The PDK used here is IHP SG13G2 with a modified .lib file: the timing, capacitance and power values were changed, while the .lef, .gds and wire RC files are unchanged. All results below are for the modified .lib, and differ from what the original PDK gives.

==> config.mk <==
export PLATFORM = ihp-sg13g2
export DESIGN_NAME = mem_port_arbiter
export DESIGN_NICKNAME = d
export VERILOG_FILES = /design/src/rtl/mem_port_arbiter.sv
export SDC_FILE = /design/constraint.sdc
export NUM_CORES = 1
export LEC_CHECK = 0
export BUFFER_PORTS_ARGS = -buffer_cell sg13g2_buf_2
export CORE_MARGIN = 24
export CORE_UTILIZATION = 45
export CTS_BUF_LIST = sg13g2_buf_4 sg13g2_buf_8 sg13g2_buf_16
export DETAILED_ROUTE_END_ITERATION = 10
export GPL_ROUTABILITY_DRIVEN = 0
export LIB_FILES = /design/modified/sg13g2_stdcell_typ_1p20V_25C.lib
export PLACE_DENSITY = 0.75
export SYNTH_ARGS = -nofsm -noshare
export SYNTH_HDL_FRONTEND = slang
export SYNTH_SLANG_ARGS = --single-unit
==> constraint.sdc <==
create_clock -name clk -period 0.8 [get_ports clk]
set_input_delay 0.04 -clock clk [delete_from_list [all_inputs] [get_ports clk]]
set_output_delay 0.04 -clock clk [all_outputs]
set_load 0.03 [all_outputs]
==> src/rtl/mem_port_arbiter.sv <==
// Arbitrates the single unified memory port between instruction fetch and data
// accesses; data has priority, bounded by a fetch anti-starvation limit.
module mem_port_arbiter #(
  parameter int LATENCY      = 4,
  parameter int STARVE_LIMIT = 3,
  parameter int WORD         = 16
) (
  input  logic            clk,
  input  logic            reset_n,
  input  logic            i_req,
  input  logic [WORD-1:0] i_addr,
  output logic            i_done,
  output logic [WORD-1:0] i_rdata,
  input  logic            d_req,
  input  logic            d_write,
  input  logic [WORD-1:0] d_addr,
  input  logic [WORD-1:0] d_wdata,
  output logic            d_done,
  output logic [WORD-1:0] d_rdata,
  output logic            mem_read,
  output logic            mem_write,
  output logic [WORD-1:0] mem_addr,
  output logic [WORD-1:0] mem_wdata,
  input  logic [WORD-1:0] mem_rdata,
  output logic            busy,
  output logic            owner
);

  localparam logic [1:0] IDLE   = 2'd0;
  localparam logic [1:0] ACCESS = 2'd1;
  localparam logic [1:0] DONE   = 2'd2;

  localparam int CW = (LATENCY > 1) ? $clog2(LATENCY) : 1;
  localparam int SW = $clog2(STARVE_LIMIT + 1);
  localparam logic [CW-1:0] LAST_CNT = CW'(LATENCY - 1);
  localparam logic [SW-1:0] STARVE_MAX = SW'(STARVE_LIMIT);

  logic [1:0]    state;
  logic [CW-1:0] cnt;
  logic [SW-1:0] starve;
  logic          wr;
  logic          fetch_wins;

  // Fetch wins when alone, or when it has lost STARVE_LIMIT contested rounds in a row.
  assign fetch_wins = i_req & (~d_req | (starve == STARVE_MAX));

  always_ff @(posedge clk) begin
    if (!reset_n) begin
      state     <= IDLE;
      cnt       <= '0;
      starve    <= '0;
      wr        <= 1'b0;
      owner     <= 1'b0;
      mem_addr  <= '0;
      mem_wdata <= '0;
      i_rdata   <= '0;
      d_rdata   <= '0;
    end else begin
      case (state)
        IDLE: begin
          if (i_req || d_req) begin
            state <= ACCESS;
            cnt   <= '0;
            if (fetch_wins) begin
              owner     <= 1'b0;
              wr        <= 1'b0;
              mem_addr  <= i_addr;
              mem_wdata <= '0;
              starve    <= '0;
            end else begin
              owner     <= 1'b1;
              wr        <= d_write;
              mem_addr  <= d_addr;
              mem_wdata <= d_wdata;
              if (i_req && starve != STARVE_MAX) starve <= starve + SW'(1);
            end
          end
        end
        ACCESS: begin
          if (cnt == LAST_CNT) begin
            state <= DONE;
            if (!wr) begin
              if (owner) d_rdata <= mem_rdata;
              else       i_rdata <= mem_rdata;
            end
          end else begin
            cnt <= cnt + CW'(1);
          end
        end
        DONE:    state <= IDLE;
        default: state <= IDLE;
      endcase
    end
  end

  assign busy      = (state != IDLE);
  assign mem_read  = (state == ACCESS) & ~wr;
  assign mem_write = (state == ACCESS) &  wr;
  assign i_done    = (state == DONE) & ~owner;
  assign d_done    = (state == DONE) &  owner;

endmodule

==> ihp-sg13g2_excerpts/config.mk <==
# Excerpt of ihp-sg13g2/config.mk
# A value set with ?= is a default, which the design's own settings replace.
export DONT_USE_CELLS += \
sg13g2_lgcp_1 \
sg13g2_sighold \
sg13g2_slgcp_1 \
sg13g2_dfrbp_2
export IO_PLACER_V ?= Metal2
export IO_PLACER_H ?= Metal3
export CORE_MARGIN ?= 17.5
export PLACE_DENSITY ?= 0.65
export MIN_ROUTING_LAYER    ?= Metal2
export MAX_ROUTING_LAYER    ?= Metal5
==> ihp-sg13g2_excerpts/tech.lef <==
# Excerpt of ihp-sg13g2/lef/sg13g2_tech.lef
LAYER Metal2
  TYPE ROUTING ;
  DIRECTION VERTICAL ;
  PITCH 0.48 ;
  WIDTH 0.20 ;
END Metal2
LAYER Metal3
  TYPE ROUTING ;
  DIRECTION HORIZONTAL ;
  PITCH 0.42 ;
  WIDTH 0.20 ;
END Metal3
LAYER Metal4
  TYPE ROUTING ;
  DIRECTION VERTICAL ;
  PITCH 0.48 ;
  WIDTH 0.20 ;
END Metal4
LAYER Metal5
  TYPE ROUTING ;
  DIRECTION HORIZONTAL ;
  PITCH 0.42 ;
  WIDTH 0.20 ;
END Metal5
# Excerpt of ihp-sg13g2/lef/sg13g2_stdcell.lef
SITE CoreSite
  CLASS CORE ;
  SIZE 0.48 BY 3.78 ;
END CoreSite
==> ihp-sg13g2_excerpts/setRC.tcl <==
# Excerpt of ihp-sg13g2/setRC.tcl
# Resistance in kohm and capacitance in pF, per um of wire. Final timing uses extracted values instead.
set_layer_rc -layer Metal2 -resistance 2.53519E-03 -capacitance 1.69121E-04
set_layer_rc -layer Metal3 -resistance 1.54329E-03 -capacitance 1.82832E-04
set_layer_rc -layer Metal4 -resistance 6.31424E-04 -capacitance 1.66454E-04
set_layer_rc -layer Metal5 -resistance 6.84051E-04 -capacitance 8.57431E-05
set_wire_rc -signal -resistance 2.07259E-03 -capacitance 1.73072E-04
set_wire_rc -clock -resistance 2.48603E-03 -capacitance 1.44812E-04
==> ihp-sg13g2_excerpts/modified/cells.lib <==
/* modified .lib (not the original values) */
/* An excerpt, not the whole library; the values are the modified ones that the flow read. Cells:
   for some kinds of gate, the type with the most instances after synthesis (run 1). It also covers
   part of the worst setup path after synthesis (run 1). Delay tables are given for some arcs of
   that path, cut to the rows and columns near its slews and loads. Of an arc's conditions, only
   those that set its delay on the path are kept. The other tables are samples, cut to their first
   index points. Other cells, attributes and tables are omitted. */
/* /design/modified/sg13g2_stdcell_typ_1p20V_25C.lib (modified) */
library (sg13g2_stdcell_typ_1p20V_25C) {
  delay_model : table_lookup;
  capacitive_load_unit (1,pf);
  leakage_power_unit : "1pW";
  time_unit : "1ns";
  voltage_unit : "1V";
  nom_voltage : 1.2;
  power_lut_template (POWER_7x7ds1) {
    variable_1 : input_transition_time;
    variable_2 : total_output_net_capacitance;
  }
  lu_table_template (TIMING_DELAY_7x7ds1) {
    variable_1 : input_net_transition;
    variable_2 : total_output_net_capacitance;
  }
  power_lut_template (passive_POWER_7x1ds1) {
    variable_1 : input_transition_time;
  }
  cell (sg13g2_a21oi_1) {
    area : 9.072;
    cell_leakage_power : 64.1071;
    pin (Y) {
      direction : "output";
      function : "!((A1*A2)+B1)";
      max_capacitance : 0.3;
      internal_power () {
        related_pin : "B1";
        rise_power (POWER_7x7ds1) {
          index_1 ("0.0186, 0.0966, 0.174");
          index_2 ("0.001, 0.0234, 0.039");
          values ( \
            "0.00213864, 0.00256534, 0.00252598", \
            "0.00208195, 0.00232801, 0.00237381", \
            "0.00222881, 0.00225501, 0.00231175" \
          );
        }
      }
    }
    pin (A1) {
      direction : "input";
      capacitance : 0.00364684;
    }
    pin (A2) {
      direction : "input";
      capacitance : 0.00368988;
    }
    pin (B1) {
      direction : "input";
      capacitance : 0.00348273;
    }
  }
  cell (sg13g2_a21oi_2) {
    area : 14.5152;
    pin (Y) {
      direction : "output";
      function : "!((A1*A2)+B1)";
      max_capacitance : 0.6;
      timing () {
        related_pin : "B1";
        timing_sense : negative_unate;
        timing_type : combinational;
        when : "(A1 * !A2)";
        cell_rise (TIMING_DELAY_7x7ds1) {
          index_1 ("0.0186, 0.0966");
          index_2 ("0.001, 0.0468");
          values ( \
            "0.0301494, 0.132899", \
            "0.0495407, 0.159326" \
          );
        }
      }
    }
    pin (A1) {
      direction : "input";
      capacitance : 0.00703378;
    }
    pin (A2) {
      direction : "input";
      capacitance : 0.00735714;
    }
    pin (B1) {
      direction : "input";
      capacitance : 0.00682453;
    }
  }
  cell (sg13g2_and2_1) {
    area : 9.072;
    cell_leakage_power : 90.8226;
    pin (X) {
      direction : "output";
      function : "(A*B)";
      max_capacitance : 0.3;
      timing () {
        related_pin : "A";
        timing_sense : positive_unate;
        timing_type : combinational;
        cell_rise (TIMING_DELAY_7x7ds1) {
          index_1 ("0.0186, 0.0966");
          index_2 ("0.001, 0.0234");
          values ( \
            "0.0424304, 0.0864525", \
            "0.0630318, 0.107677" \
          );
        }
      }
    }
    pin (A) {
      direction : "input";
      capacitance : 0.00284767;
    }
    pin (B) {
      direction : "input";
      capacitance : 0.00284045;
    }
  }
  cell (sg13g2_buf_1) {
    area : 7.2576;
    cell_leakage_power : 48.5395;
    pin (X) {
      direction : "output";
      function : "A";
      max_capacitance : 0.3;
    }
    pin (A) {
      direction : "input";
      capacitance : 0.00235393;
    }
  }
  cell (sg13g2_buf_8) {
    area : 23.5872;
    pin (X) {
      direction : "output";
      function : "A";
      max_capacitance : 2.4;
      timing () {
        related_pin : "A";
        timing_sense : positive_unate;
        timing_type : combinational;
        cell_rise (TIMING_DELAY_7x7ds1) {
          index_1 ("0.0966, 0.174, 0.3294");
          index_2 ("0.001, 0.1872");
          values ( \
            "0.0637014, 0.114033", \
            "0.0804277, 0.132094", \
            "0.104614, 0.159315" \
          );
        }
      }
    }
    pin (A) {
      direction : "input";
      capacitance : 0.00890841;
    }
  }
  cell (sg13g2_dfrbpq_1) {
    area : 48.9888;
    cell_leakage_power : 367.572;
    pin (Q) {
      direction : "output";
      function : "IQ";
      max_capacitance : 0.3;
      timing () {
        related_pin : "CLK";
        timing_sense : non_unate;
        timing_type : rising_edge;
        cell_fall (TIMING_DELAY_7x7ds1) {
          index_1 ("0.0186, 0.0966");
          index_2 ("0.001, 0.0234");
          values ( \
            "0.132685, 0.179841", \
            "0.165029, 0.212294" \
          );
        }
      }
    }
    pin (CLK) {
      direction : "input";
      capacitance : 0.00379446;
      internal_power () {
        rise_power (passive_POWER_7x1ds1) {
          index_1 ("0.0186, 0.0966");
          values ( \
            "0.00961072, 0.00927463" \
          );
        }
      }
    }
    pin (D) {
      direction : "input";
      capacitance : 0.00194488;
    }
    pin (RESET_B) {
      direction : "input";
      capacitance : 0.00696872;
    }
    ff (IQ,IQN) {
      clear : "RESET_B'";
      clocked_on : "CLK";
      next_state : "D";
    }
  }
  cell (sg13g2_inv_1) {
    area : 5.4432;
    cell_leakage_power : 38.432;
    pin (Y) {
      direction : "output";
      function : "!(A)";
      max_capacitance : 0.3;
    }
    pin (A) {
      direction : "input";
      capacitance : 0.00375636;
    }
  }
  cell (sg13g2_inv_2) {
    area : 7.2576;
    pin (Y) {
      direction : "output";
      function : "!(A)";
      max_capacitance : 0.6;
      timing () {
        related_pin : "A";
        timing_sense : negative_unate;
        timing_type : combinational;
        cell_fall (TIMING_DELAY_7x7ds1) {
          index_1 ("0.0186, 0.0966");
          index_2 ("0.001, 0.0468");
          values ( \
            "0.00917048, 0.0379835", \
            "0.0181356, 0.062142" \
          );
        }
      }
    }
    pin (A) {
      direction : "input";
      capacitance : 0.00743409;
    }
  }
  cell (sg13g2_mux2_1) {
    area : 18.144;
    cell_leakage_power : 167.511;
    pin (X) {
      direction : "output";
      function : "(!S*A0)+(S*A1)";
      max_capacitance : 0.3;
      timing () {
        related_pin : "A0";
        timing_sense : positive_unate;
        timing_type : combinational;
        cell_rise (TIMING_DELAY_7x7ds1) {
          index_1 ("0.0186, 0.0966");
          index_2 ("0.001, 0.0234");
          values ( \
            "0.0676534, 0.128128", \
            "0.0980647, 0.158824" \
          );
        }
      }
    }
    pin (A0) {
      direction : "input";
      capacitance : 0.00305861;
    }
    pin (A1) {
      direction : "input";
      capacitance : 0.00317307;
    }
    pin (S) {
      direction : "input";
      capacitance : 0.00555534;
    }
  }
  cell (sg13g2_nand2_1) {
    area : 7.2576;
    cell_leakage_power : 56.8719;
    pin (Y) {
      direction : "output";
      function : "!(A*B)";
      max_capacitance : 0.3;
    }
    pin (A) {
      direction : "input";
      capacitance : 0.00354969;
    }
    pin (B) {
      direction : "input";
      capacitance : 0.00366309;
    }
  }
  cell (sg13g2_nand3_1) {
    area : 9.072;
    pin (Y) {
      direction : "output";
      function : "!(A*B*C)";
      max_capacitance : 0.3;
      timing () {
        related_pin : "C";
        timing_sense : negative_unate;
        timing_type : combinational;
        cell_fall (TIMING_DELAY_7x7ds1) {
          index_1 ("0.0186, 0.0966");
          index_2 ("0.001, 0.0234");
          values ( \
            "0.0434348, 0.14631", \
            "0.0629986, 0.17006" \
          );
        }
      }
    }
    pin (A) {
      direction : "input";
      capacitance : 0.00354212;
    }
    pin (B) {
      direction : "input";
      capacitance : 0.00370167;
    }
    pin (C) {
      direction : "input";
      capacitance : 0.00366438;
    }
  }
  cell (sg13g2_nor2_2) {
    area : 10.8864;
    pin (Y) {
      direction : "output";
      function : "!(A+B)";
      max_capacitance : 0.3;
      timing () {
        related_pin : "A";
        timing_sense : negative_unate;
        timing_type : combinational;
        cell_rise (TIMING_DELAY_7x7ds1) {
          index_1 ("0.0186, 0.0966");
          index_2 ("0.001, 0.0234");
          values ( \
            "0.0330915, 0.0892105", \
            "0.0526916, 0.114994" \
          );
        }
      }
    }
    pin (A) {
      direction : "input";
      capacitance : 0.00574529;
    }
    pin (B) {
      direction : "input";
      capacitance : 0.00554828;
    }
  }
  cell (sg13g2_nor3_1) {
    area : 9.072;
    cell_leakage_power : 55.1488;
    pin (Y) {
      direction : "output";
      function : "!(A+B+C)";
      max_capacitance : 0.3;
    }
    pin (A) {
      direction : "input";
      capacitance : 0.00298087;
    }
    pin (B) {
      direction : "input";
      capacitance : 0.00299204;
    }
    pin (C) {
      direction : "input";
      capacitance : 0.00286977;
    }
  }
  cell (sg13g2_o21ai_1) {
    area : 9.072;
    cell_leakage_power : 56.988;
    pin (Y) {
      direction : "output";
      function : "!((A1+A2)*B1)";
      max_capacitance : 0.3;
      timing () {
        related_pin : "A1";
        timing_sense : negative_unate;
        timing_type : combinational;
        cell_rise (TIMING_DELAY_7x7ds1) {
          index_1 ("0.0186, 0.0966");
          index_2 ("0.001, 0.0234, 0.039");
          values ( \
            "0.0494627, 0.165484, 0.244928", \
            "0.0705577, 0.189464, 0.269117" \
          );
        }
      }
      internal_power () {
        related_pin : "B1";
        rise_power (POWER_7x7ds1) {
          index_1 ("0.0186, 0.0966");
          index_2 ("0.001, 0.0234, 0.039");
          values ( \
            "0.00260647, 0.00339688, 0.00338515", \
            "0.00237043, 0.00303362, 0.0030936" \
          );
        }
      }
    }
    pin (A1) {
      direction : "input";
      capacitance : 0.0043493;
    }
    pin (A2) {
      direction : "input";
      capacitance : 0.00430937;
    }
    pin (B1) {
      direction : "input";
      capacitance : 0.00414042;
    }
  }
  cell (sg13g2_or4_1) {
    area : 14.5152;
    cell_leakage_power : 91.8407;
    pin (X) {
      direction : "output";
      function : "(A+B+C+D)";
      max_capacitance : 0.3;
      timing () {
        related_pin : "A";
        timing_sense : positive_unate;
        timing_type : combinational;
        cell_rise (TIMING_DELAY_7x7ds1) {
          index_1 ("0.0186, 0.0966, 0.174");
          index_2 ("0.001, 0.0234");
          values ( \
            "0.0668745, 0.135819", \
            "0.109524, 0.178317", \
            "0.138995, 0.209011" \
          );
        }
      }
    }
    pin (A) {
      direction : "input";
      capacitance : 0.00333833;
    }
    pin (B) {
      direction : "input";
      capacitance : 0.00322132;
    }
    pin (C) {
      direction : "input";
      capacitance : 0.00317906;
    }
    pin (D) {
      direction : "input";
      capacitance : 0.00307315;
    }
  }
  cell (sg13g2_tiehi) {
    area : 7.2576;
    cell_leakage_power : 24.3878;
    pin (L_HI) {
      direction : "output";
      function : "1";
    }
  }
}
(results with the modified .lib)
Word level (Yosys, flattened, before mapping)
Index checks and enable logic that the tools add are counted.

storage, ports and cells
  input port bits = 69
  ROM bits = 0
  flip-flop bits (word level) = 72
  memories = 0
  latch bits = 0
  output and inout bits = 70
  logic and storage cells = 52
  bits in writable memories = 0

operators by class
  reductions and logical operators = 12
  multiply operators = 0
  shifts and indexed selects = 0
  equal/unequal tests = 8
  $lt $le $gt $ge = 0
  add/subtract/negate cells = 2
  bitwise gates (word level) = 9
  multiplexer cells = 12
  divide/modulo/power cells = 0

operators by type and width
  cell                                                             number
  16-bit 2-to-1 mux                                                2
  2-bit 2-to-1 mux                                                 6
  2-bit inequality test, second input constant                     4
  2-bit one-hot mux with 2 select lines                            2
  4-bit AND reduction                                              2
  2-bit == test, second input constant                             3
  3-bit AND reduction                                              2
  2-bit nonzero test                                               3
  1-bit bitwise AND                                                5
  2-bit by 1-bit adder with 2-bit output, second input constant    2
  2-bit AND reduction                                              2
  1-bit inverter                                                   3
  2-bit by 1-bit == test with 1-bit output, second input constant  1
  2-bit logical NOT                                                1
  1-bit 2-to-1 mux                                                 2
  1-bit logical AND                                                1
  1-bit logical OR                                                 1
  1-bit OR                                                         1

Longest topological paths before layout
Gate-level depths: netlist (run 1).

  depth in word-level cells = 5
  mapped depth = 6
  mapped depth without buffers = 5

Least setup slack after synthesis (run 1)
Ideal clock, no wire load.

  kind = register to register
  start point = register state[1]
  end point = register mem_wdata[0]
  path buffers = 1
  clock period less this slack = 733 ps
  cell stages (with the launch flop) = 7
  data required time = 695 ps
  slack = 67 ps
  data arrival time = 628 ps
  library setup time = 105 ps
  cell sequence = dfrbpq_1 -> nor2_2 -> inv_2 -> a21oi_2 -> buf_8 -> nand3_1 -> a21oi_1

on the way
  word-level cells in the longest chain between the ends = 2

ends and longest elaborated chain
  element                        RTL line  text
  start, declared                38        logic [1:0] state;
  start signal, assigned         49        state <= IDLE;
  start signal, assigned         62        state <= ACCESS;
  start signal, assigned         81        state <= DONE;
  2-bit logical NOT              59        case (state)
  2-bit AND reduction (no line)  --
  end signal, assigned           74        mem_wdata <= d_wdata;
  end, declared                  23        output logic [WORD-1:0] mem_wdata,

No other way between the ends.
A chain may end at the register's enable or synchronous reset.

Worst setup path in the final report (run 1)
  start point = register state[1]
  end point = output i_done

on the way
  word-level cells in the longest chain between the ends = 2

ends and longest elaborated chain
  element            RTL line  text
  2-bit == test      99        assign i_done = (state == DONE) & ~owner;
  1-bit bitwise AND  99
  end, declared      12        output logic i_done,

No other way between the ends.

Cells and area after synthesis (run 1), for the excerpt's cell types
cells by type
  cell type                     number  area (µm²)
  dfrbpq_1                      72      3,527.2
  a21oi_1                       53      480.8
  nand2_1                       53      384.7
  nand3_1                       51      462.7
  o21ai_1                       50      453.6
  buf_1                         13      94.3
  buf_8                         7       165.1
  nor3_1                        6       54.4
  inv_1                         5       27.2
  and2_1                        3       27.2
  a21oi_2                       2       29.0
  mux2_1                        1       18.1
  or4_1                         1       14.5
  nor2_2                        1       10.9
  inv_2                         1       7.3
  tiehi                         1       7.3
  types not in the excerpt (7)  19      181.4
  total                         339     5,945.8

Cell delays on the worst setup path before layout (run 1)
Ideal clock, no wire load.

launch
  kind = register to register
  clock arrival at the launching flip-flop = 0.0000 ns

arc by arc
  cell type  pins    edge in and out  slew at the input (ns)  fanout  load capacitance (pF)  cell delay (ns)  arrival at the output (ns)
  dfrbpq_1   CLK->Q  rise->fall       0.0000                  6       0.0213                 0.1677           0.1677
  nor2_2     A->Y    fall->rise       0.0625                  3       0.0156                 0.0831           0.2508
  inv_2      A->Y    rise->fall       0.0729                  3       0.0394                 0.0485           0.2992
  a21oi_2    B1->Y   fall->rise       0.0389                  8       0.0454                 0.1366           0.4358
  buf_8      A->X    rise->rise       0.1584                  10      0.0433                 0.0887           0.5245
  nand3_1    C->Y    rise->fall       0.0277                  1       0.0037                 0.0581           0.5826
  a21oi_1    A1->Y   fall->rise       0.0422                  1       0.0019                 0.0452           0.6278

end of the path
  data arrival time = 0.6278 ns
  data required time = 0.6950 ns
  slack = 0.0672 ns

(results with the modified .lib)
==> results of run 1 <==
synthesized netlist by cell type:
cell       n  area [um2]
nor2_1     4       29.03
mux2_1     1       18.14
inv_2      1       7.258
dfrbpq_1  72        3527
a21oi_2    2       29.03
and2_1     3       27.22
a21oi_1   53       480.8
nand2_1   53       384.7
nand3b_1   2       25.40
nor3_1     6       54.43
nand2b_1   2       18.14
buf_1     13       94.35
tiehi      1       7.258
buf_2      8       72.58
nor2_2     1       10.89
inv_1      5       27.22
nor2b_1    1       9.072
o21ai_1   50       453.6
nand3_1   51       462.7
a21o_1     1       12.70
buf_8      7       165.1
buf_4      1       14.52
or4_1      1       14.52
stage by stage:
| stage | util, % | instances |
|---|---|---|
| after floorplan | - | 410 |
| after global placement | 62.69 | 575 |
| after global routing | 78.75 | 669 |
| after CTS | 78.21 | 667 |
| final | 78.75 | 669 |
| after detailed placement | 62.69 | 575 |
flip-flops by register name (all words and copies together) (netlist names):
register and count:
owner 1, i_rdata 16, d_rdata 16, mem_wdata 16, starve 2, cnt 2
wr 1, state 2, mem_addr 16
per-layer routing:
metal   vias to the layer above  share of wire [%]  global-route usage, %
Metal3                       78                 42                  12.76
Metal1                     1817                  -                      -
Metal5                        -                  0                      0
Metal4                        0                3.5                 0.4794
Metal2                     1579                 55                  22.14
cells by family after synthesis:
| logic type | after synthesis | share of synthesized area, % |
|---|---|---|
| AND/OR/NAND/NOR | 124 | 17.42 |
| buffers and inverters | 35 | 6.408 |
| other | 1 | 0.1221 |
| multiplexers | 1 | 0.3052 |
| AO/OA/AOI/OAI | 106 | 16.42 |
| flip-flops | 72 | 59.32 |
repair_timing:
item	4_1_cts	5_1_grt
endpoints found under the hold margin	68	0
cloned	0	0
pin swaps	0	2
setup buffers	1	2
gates resized for setup	5	8
endpoints found under the setup margin	4	6
hold buffers	66	0
worst register-to-register path, delay by kind of cell, from the launching register on:
kind	cells	stage delay, ns
AOI/OAI and AO/OA	2	0.25
and+or+nand+nor	2	0.13
DFF	1	0.17
buffers and inverters	1	0.12
final timing paths:
kind | endpoint | depth (start not counted)
min reg2reg | i_rdata[8] | 2
max reg2reg | mem_wdata[8] | 5
min | starve[0] | 4
max | i_done | 4
cell type report:
class / count / area (um2) / share of cell area [%]
clock buffer: 25 / 856.4 / 8.648
multi-input combinational: 231 / 2045 / 20.65
timing repair buffer: 263 / 2914 / 29.42
inverter: 6 / 34.47 / 0.3481
sequential: 72 / 3531 / 35.65
tie: 72 / 522.5 / 5.277
where the power goes:
group / switching (uW) / internal, uW
sequential: 58.7 / 4410
clock: 1400 / 3100
combinational: 610 / 497
total: 2070 / 8010
==> run_results.csv, run 1 <==
group,metric,value,unit
run_status,result_of_the_run,"complete, but fails checks",
run_status,failing_checks,"fanout limit",
global_routing,maximum_number_of_pins_on_one_net_before_global_route_repair,17,
die,tap_cells,0,
clock_network,clk-insertion-delay-late,0.30,ns
sta,timing.final.max_slew_violations,0,
power_and_ir_drop,finalPower,10080,uW
detailed_routing,finalWirelength,16540,um
placed_design,post-place-ws,0.05281,ns
detailed_routing,drt-pass1-iter-count,5,
clock_network,ctsHtreeMaxLevel,4,
global_routing,grt_antenna_before_repair,0,
critical_path,worstPathBufferInverterCount,3,
clock_network,cts_buffers,17,
finish,syn2layout_area_growth,66.55,%
finish,layout.filler_cells,467,
power_and_ir_drop,power.leakage,0.1291,uW
sta,achievable-frequency,1263,MHz
die,fp-row-count,29,
synthesis,sequential_element_share_of_the_synthesized_area,59.32,%
detailed_routing,metal3_length,6919,um
finish,drive_above_1_share,28.70,%
critical_path,crit_chain,"buf_4, inv_1, nor3_1, buf_2",
detailed_routing,routedLengthmetal2,9034,um
clock_network,cts-root-buf,"buf_4",
critical_path,critPathLaunch,"state[1]",
sta,min_period_over_period,98.98,%
critical_path,critPathArrivalTime,0.75,ns
sta,fin_ws,0.008161,ns
critical_path,critical_path_required,0.76,ns
finish,n_antenna_cell,0,
die,fp.dieArea,26550,um2
critical_path,slowest_stage,"dfrbpq_2",
power_and_ir_drop,power_density,1018,nW/um2
detailed_routing,ant_nets,0,
clock_network,clkTransAtPathRegs,0.02,ns
critical_path,critical_path.reg2reg.startpoint,"starve[1]",
finish,most-common-layout-cells,"buf_2, tiehi, dfrbpq_1, dlygate4sd3_1",
global_routing,first_global_vias,3629,
synthesis,yosysUniqueCellTypes,23,
sta,tightestPinTransition,0.2303,ns
clock_network,clock_path_buffers,2,
global_routing,global_route_wire_length_before_repair,25110,um
min_path,min-delay-path-class,"input pin to flop",
die,io-pin-count,139,
critical_path,reg2reg_setup_slack,0.04,ns
die,start_util,47.28,%
sta,rsz0062_at_grt,"yes",
die,fp.dieH,162.9,um
sta,relSlewSlack,90.82,%
critical_path,critPathKind,"flop to primary output",
clock_network,clkSinkCount,72,
clock_network,tritoncts,"done",
sta,final_hold_violation_count,0,
synthesis,synth-warning-count,1,
detailed_routing,drcViolationCount,0,
finish,leading_cell_type_in_the_layout_fill_and_taps_excluded,"buf_2",
detailed_routing,drt_iter0_markers,207,
detailed_routing,dr_total_vias,3474,
synthesis,syn-instance-count,339,
placed_design,io_buffer_count,138,
sta,setup_violations,0,
die,fp.coreArea,12580,um2
sta,final.setup_skew,0.01097,ns
finish,post-route-cell-area,9903,um2
placed_design,placed_area,7884,um2
critical_path,cp_max_fo,4,
critical_path,timing.critical_path.from_type,"flop",
detailed_routing,vias_per_cell,5.193,
detailed_routing,wl_per_cell,24.72,um
power_and_ir_drop,vdd_drop_max,15.33,mV
placed_design,hpwl,11750,um
sta,finalCriticalPeriod,0.7918,ns
synthesis,synth-seq-cells,72,
min_path,hold_start,"i_req",
global_routing,global_route_usage_over_all_layers,8.566,%
flow_run,max-cap-violations,0,
critical_path,max_stage_delay,0.17,ns
sta,fanout_violations,1,
critical_path,endpoint_kind,"primary output",
detailed_routing,metal4_length,584,um
critical_path,critPathTopFamily,"buffers and inverters",
synthesis,post_synth_instance_area,5946,um2
sta,setup-tns-final,0,ns
synthesis,syn_avg_cell_area,17.54,um2
sta,worst_hold_slack,0.01369,ns
finish,fin_nets,732,
global_routing,grt.overflow.total,0,
die,fp.dieW,162.9,um
No activity file was read; power rests on OpenSTA's default activity.
==> inputs of run 2 (changes only) <==
==> constraint.sdc (replaced) <==
create_clock -name clk -period 0.8 [get_ports clk]
set_input_delay 0.24 -clock clk [delete_from_list [all_inputs] [get_ports clk]]
set_output_delay 0.24 -clock clk [all_outputs]
set_load 0.03 [all_outputs]
(results with the modified .lib)
==> run 2 against run 1 <==
  * The run ends with fanout limit, setup timing unresolved
  * Setup slack worse by 0.17 ns
  * Worst hold slack better by 0.053 ns
  * Highest routed layer is now Metal5
  * Clock power up 1%
  * Critical path type unchanged
  * Critical path depth unchanged
  * Clock-buffer cell count unchanged
  * Total power up 3.2%
  * Register-to-register slack worse by 0.09 ns
  * Routed wire length up 5.0%
  * Combinational power up 17%
  * Die area unchanged
==> run_results.csv, run 2 (same netlist as run 1, synthesis figures left out) <==
group,metric,value,unit
run_status,result_of_the_run,"complete, but fails checks",
run_status,failing_checks,"fanout limit, setup timing",
global_routing,maximum_number_of_pins_on_one_net_before_global_route_repair,17,
die,fp-row-count,29,
critical_path,timing.critical_path.from_type,"flop",
critical_path,max_stage_delay,0.16,ns
power_and_ir_drop,power_density,983.7,nW/um2
die,tap_cells,0,
critical_path,cp.depth,4,
detailed_routing,vias_per_cell,5.437,
power_and_ir_drop,vdd_drop_max,33.28,mV
finish,drive_above_1_share,48.49,%
critical_path,critPathKind,"flop to primary output",
detailed_routing,ant_nets,0,
global_routing,grt.overflow.total,0,
min_path,min-delay-path-class,"input pin to flop",
critical_path,timing.reg2reg.worst_path_depth,9,
power_and_ir_drop,power.leakage,0.1284,uW
global_routing,global_route_usage_over_all_layers,7.666,%
sta,min_period_over_period,120.6,%
die,fp.dieW,162.9,um
clock_network,cts_buffers,17,
critical_path,critical_path_required,0.56,ns
clock_network,clock_path_buffers,2,
sta,setup_violations,20,
detailed_routing,dr_total_vias,3420,
critical_path,endpoint_of_the_most_critical_register_to_register_path,"mem_wdata[4]",
placed_design,hpwl,11910,um
flow_run,max-cap-violations,0,
finish,post-route-cell-area,10570,um2
critical_path,endpoint_kind,"primary output",
critical_path,crit_chain,"buf_8, nor2b_2, and2_2, buf_8",
critical_path,critPathTopFamily,"flip-flops",
sta,fanout_violations,1,
sta,relSlewSlack,90.71,%
critical_path,slowest_stage,"dfrbpq_2",
placed_design,io_buffer_count,138,
finish,layout.core_utilization,84.04,%
detailed_routing,wl_per_cell,27.62,um
finish,most-common-layout-cells,"buf_2, buf_8, tiehi, dfrbpq_2",
finish,leading_cell_type_in_the_layout_fill_and_taps_excluded,"buf_2",
placed_design,placed_area,8052,um2
sta,tightestPinTransition,0.2329,ns
finish,layout.filler_cells,412,
critical_path,reg2reg_setup_slack,-0.05,ns
clock_network,clkTransAtPathRegs,0.02,ns
finish,n_antenna_cell,0,
sta,final_hold_violation_count,0,
min_path,whs_path_depth,3,
sta,fin_ws,-0.1644,ns
critical_path,critPathArrivalTime,0.72,ns
sta,finalCriticalPeriod,0.9644,ns
finish,fin_nets,692,
global_routing,grt_antenna_before_repair,0,
clock_network,cts.hold.buffers_added,0,
die,fp.dieH,162.9,um
detailed_routing,drcViolationCount,0,
detailed_routing,drt-pass1-iter-count,4,
global_routing,global_route_wire_length_before_repair,22350,um
die,fp.coreArea,12580,um2
sta,rsz0062_at_grt,"yes",
detailed_routing,finalWirelength,17370,um
global_routing,first_global_vias,3304,
min_path,worstHoldEndpoint,"mem_addr[9]",
sta,timing.final.max_slew_violations,0,
min_path,hold_start,"d_addr[9]",
critical_path,worstPathBufferInverterCount,2,
die,fp.dieArea,26550,um2
critical_path,cpMostUsedCell,"buf_8",
clock_network,cts-root-buf,"buf_4",
finish,syn2layout_area_growth,77.75,%
clock_network,clk-insertion-delay-late,0.30,ns
critical_path,critical_path.reg2reg.startpoint,"state[1]",
die,start_util,47.28,%
critical_path,cp_max_fo,4,
die,io-pin-count,139,
detailed_routing,drt_iter0_markers,240,
sta,achievable-frequency,1037,MHz
clock_network,ctsHtreeMaxLevel,4,
clock_network,tritoncts,"done",
clock_network,clkSinkCount,72,
sta,final.setup_skew,0.005827,ns
-- run 2: cell types whose count changed in the layout (fill, tap and decap cells not counted), moves of 2 or more --
| cell | previous run | this run |
|---|---|---|
| nor3_2 | 1 | 3 |
| dlygate4sd3_1 | 66 | 0 |
| buf_4 | 15 | 23 |
| nand2_2 | 0 | 2 |
| a21oi_1 | 53 | 32 |
| buf_8 | 6 | 82 |
| buf_16 | 16 | 19 |
| nor3_1 | 5 | 3 |
| dfrbpq_1 | 70 | 8 |
| nand2_1 | 53 | 51 |
| a21oi_2 | 2 | 23 |
| dfrbpq_2 | 2 | 64 |
| buf_2 | 146 | 83 |
| buf_1 | 39 | 41 |
-- run 2: worst register-to-register path, stage delays in order (launching register included) --
cell	delay, ns
dfrbpq_2	0.17
buf_2	0.05
nor2_2	0.08
inv_2	0.03
buf_8	0.05
a21oi_2	0.07
buf_8	0.07
buf_4	0.06
nand3_1	0.08
a21oi_1	0.08
-- run 2: per-stage QoR --
| step | cells | total power [uW] | setup WS, ns | setup TNS, ns | hold WS, ns |
|---|---|---|---|---|---|
| final | 629 | 10400 | -0.1644 | -0.9292 | 0.06645 |
| after global placement | 577 | 5402 | 0.03926 | 0 | 0.2313 |
| after CTS | 607 | 10040 | -0.1633 | -0.7957 | 0.05433 |
| after global routing | 629 | 10710 | -0.2285 | -3.340 | 0.05023 |
| after detailed placement | 577 | 5424 | 0.005704 | 0 | 0.2339 |
| after floorplan | 410 | 5013 | 0.01516 | 0 | 0.2400 |
-- run 2: metal layers --
layer	GRT usage [%]	share of wire (%)	up-vias	wire length, um
Metal1	-	-	1741	-
Metal2	19.76	58	1576	10120
Metal3	11.79	39	101	6735
Metal4	0	2.9	2	510
Metal5	0	0.040	-	7
-- run 2: where the power goes --
group | internal (uW) | switching (uW) | total (uW)
registers | 4450 | 89.4 | 4540
clock network | 3100 | 1450 | 4550
logic | 643 | 661 | 1300
-- run 2: area by class of cell --
cell class                      count  area [um2]  share of cell area, %
Timing Repair Buffer              223        3324                  31.45
Tie cell                           72       522.5                  4.944
Inverter                            6       39.92                 0.3777
Clock buffer                       25       856.4                  8.103
Sequential cell                    72        3643                  34.47
Multi-Input combinational cell    231        2183                  20.65
-- run 2: worst max path at each step --
stage	start	endpoint	slack, ns
after floorplan	owner	d_done	0.02
after global placement	i_req	mem_addr[9]	0.04
after detailed placement	i_req	mem_addr[7]	0.006
after CTS	state[0]	mem_write	-0.16
after global routing	state[1]	i_done	-0.23
final	state[0]	mem_write	-0.16
-- run 2: timing repair --
action                     in CTS  in global routing
setup buffers                   5                 22
pin swaps                       5                 31
resized for setup              65                196
setup endpoints to repair      31                107
hold endpoints to repair        0                  0
cloned                          0                  0
==> inputs of run 3 (changes only) <==
--- a/config.mk
+++ b/config.mk
@@ -7,12 +7,12 @@
 export LEC_CHECK = 0
 export BUFFER_PORTS_ARGS = -buffer_cell sg13g2_buf_2
 export CORE_MARGIN = 24
-export CORE_UTILIZATION = 45
+export CORE_UTILIZATION = 36
 export CTS_BUF_LIST = sg13g2_buf_4 sg13g2_buf_8 sg13g2_buf_16
 export DETAILED_ROUTE_END_ITERATION = 10
 export GPL_ROUTABILITY_DRIVEN = 0
 export LIB_FILES = /design/modified/sg13g2_stdcell_typ_1p20V_25C.lib
-export PLACE_DENSITY = 0.75
+export PLACE_DENSITY = 0.62
 export SYNTH_ARGS = -nofsm -noshare
 export SYNTH_HDL_FRONTEND = slang
 export SYNTH_SLANG_ARGS = --single-unit
(results with the modified .lib)
==> run 3 against run 2 <==
  * The flow still finishes with violations (fanout limit, setup timing)
  * Setup slack improved by 0.0044 ns
  * Sequential power about the same
  * Final cell count increased by 2.7%
  * Global-route usage down 1.1 points
  * Non-clock buffer count rose by 17
  * Critical path type unchanged
  * Largest power group unchanged
  * Highest routed layer is now Metal4
==> run_results.csv, run 3 (same netlist as run 1, synthesis figures left out) <==
group,metric,value,unit
run_status,result_of_the_run,"complete, but fails checks",
run_status,failing_checks,"fanout limit, setup timing",
finish,n_antenna_cell,0,
sta,setup_violations,67,
finish,fin_nets,709,
detailed_routing,wl_per_cell,25.64,um
clock_network,tritoncts,"done",
detailed_routing,metal3_length,7413,um
global_routing,global_route_wire_length_before_repair,22550,um
min_path,min-delay-path-class,"input pin to flop",
placed_design,post-place-ws,0.01515,ns
global_routing,grt_antenna_before_repair,0,
clock_network,cts-root-buf,"buf_4",
detailed_routing,metal4_length,102,um
clock_network,cts.hold.buffers_added,0,
sta,relSlewSlack,90.61,%
clock_network,cts_buffers,17,
die,tap_cells,0,
critical_path,critical_path_required,0.56,ns
power_and_ir_drop,finalPower,10340,uW
detailed_routing,drcViolationCount,0,
global_routing,maximum_number_of_pins_on_one_net_before_global_route_repair,17,
die,start_util,37.19,%
detailed_routing,ant_nets,0,
flow_run,max-cap-violations,0,
critical_path,endpoint_kind,"primary output",
critical_path,cpMostUsedCell,"buf_8",
sta,tightestPinTransition,0.2355,ns
die,fp.dieArea,31160,um2
finish,leading_cell_type_in_the_layout_fill_and_taps_excluded,"buf_2",
die,io-pin-count,139,
global_routing,first_global_vias,3359,
clock_network,ctsHtreeMaxLevel,4,
sta,timing.final.max_slew_violations,0,
clock_network,clk-insertion-delay-late,0.31,ns
detailed_routing,finalWirelength,16560,um
sta,min_period_over_period,120.0,%
critical_path,critPathKind,"flop to primary output",
sta,finalCriticalPeriod,0.9600,ns
die,fp-row-count,33,
clock_network,clock_path_buffers,2,
placed_design,hpwl,11900,um
critical_path,timing.critical_path.from_type,"flop",
detailed_routing,drt_iter0_markers,126,
finish,drive_above_1_share,47.06,%
critical_path,slowest_stage,"dfrbpq_2",
power_and_ir_drop,power.leakage,0.2060,uW
sta,setup-tns-final,-2.746,ns
sta,rsz0062_at_grt,"yes",
finish,most-common-layout-cells,"buf_2, buf_8, tiehi, dfrbpq_2, buf_1",
critical_path,cp_max_fo,2,
detailed_routing,dr_total_vias,3335,
sta,fin_ws,-0.1600,ns
global_routing,global_route_usage_over_all_layers,6.575,%
die,fp.dieW,176.5,um
global_routing,grt.overflow.total,0,
sta,fanout_violations,1,
clock_network,clkSinkCount,72,
sta,final_hold_violation_count,0,
die,fp.coreArea,15990,um2
sta,worst_hold_slack,0.06434,ns
finish,syn2layout_area_growth,82.15,%
critical_path,max_stage_delay,0.16,ns
critical_path,critPathArrivalTime,0.72,ns
clock_network,clkTransAtPathRegs,0.02,ns
detailed_routing,drt-pass1-iter-count,4,
placed_design,io_buffer_count,138,
sta,achievable-frequency,1042,MHz
die,fp.dieH,176.5,um
power_and_ir_drop,power_density,955.1,nW/um2
detailed_routing,vias_per_cell,5.163,
detailed_routing,routedLengthmetal2,9045,um
power_and_ir_drop,vdd_drop_max,10.62,mV
critical_path,crit_chain,"buf_8, nor2b_2, and2_1, buf_8",
sta,final.setup_skew,0.01170,ns
==> run 3: final timing paths <==
check               startpoint            to  slack [ns]  cells after the start
setup / recovery      state[0]     mem_write       -0.16                      4
hold / removal      d_wdata[8]  mem_wdata[8]        0.06                      3
setup reg to reg      state[0]    d_rdata[4]       -0.08                      8
hold reg to reg   mem_wdata[4]  mem_wdata[4]        0.25                      2
==> run 3: final cells by class <==
class                           instances  area, um2
Timing Repair Buffer                  240       3607
Sequential cell                        72       3642
Multi-Input combinational cell        231       2166
Clock buffer                           25      856.4
Tie cell                               72      522.5
Inverter                                6      36.29
Fill cell                             736       5157
==> run 3: power breakdown <==
part	internal (uW)	total (uW)	switching, uW
sequential	4450	4520	73.4
clock	3100	4550	1450
combinational	629	1270	644
total	8180	10300	2160
==> run 3: worst max-delay path, delay by kind of cell (launching register included) <==
family,cells,cell delay (ns)
buffers and inverters,2,0.10
DFF,1,0.16
and+or+nand+nor,2,0.15
==> run 3: repair_timing <==
item                                    CTS  global route
resized for setup                        69           195
pin swaps                                 3            70
setup buffers                             7            39
endpoints found under the setup margin   30           116
==> run 3: routing by layer <==
layer   GRT usage [%]  share of wire, %  vias up
Metal5              0                 0        -
Metal4              0              0.62        0
Metal3          11.38                45       32
Metal2          15.31                55     1533
Metal1              -                 -     1770
==> run 3: metrics by stage <==
stage	utilization (%)	cell area, um2	std cells
final	67.74	10830	646
after global routing	67.74	10830	646
after CTS	57.87	9252	607
after detailed placement	50.24	8032	575
after global placement	50.24	8032	575
after floorplan	-	6461	410
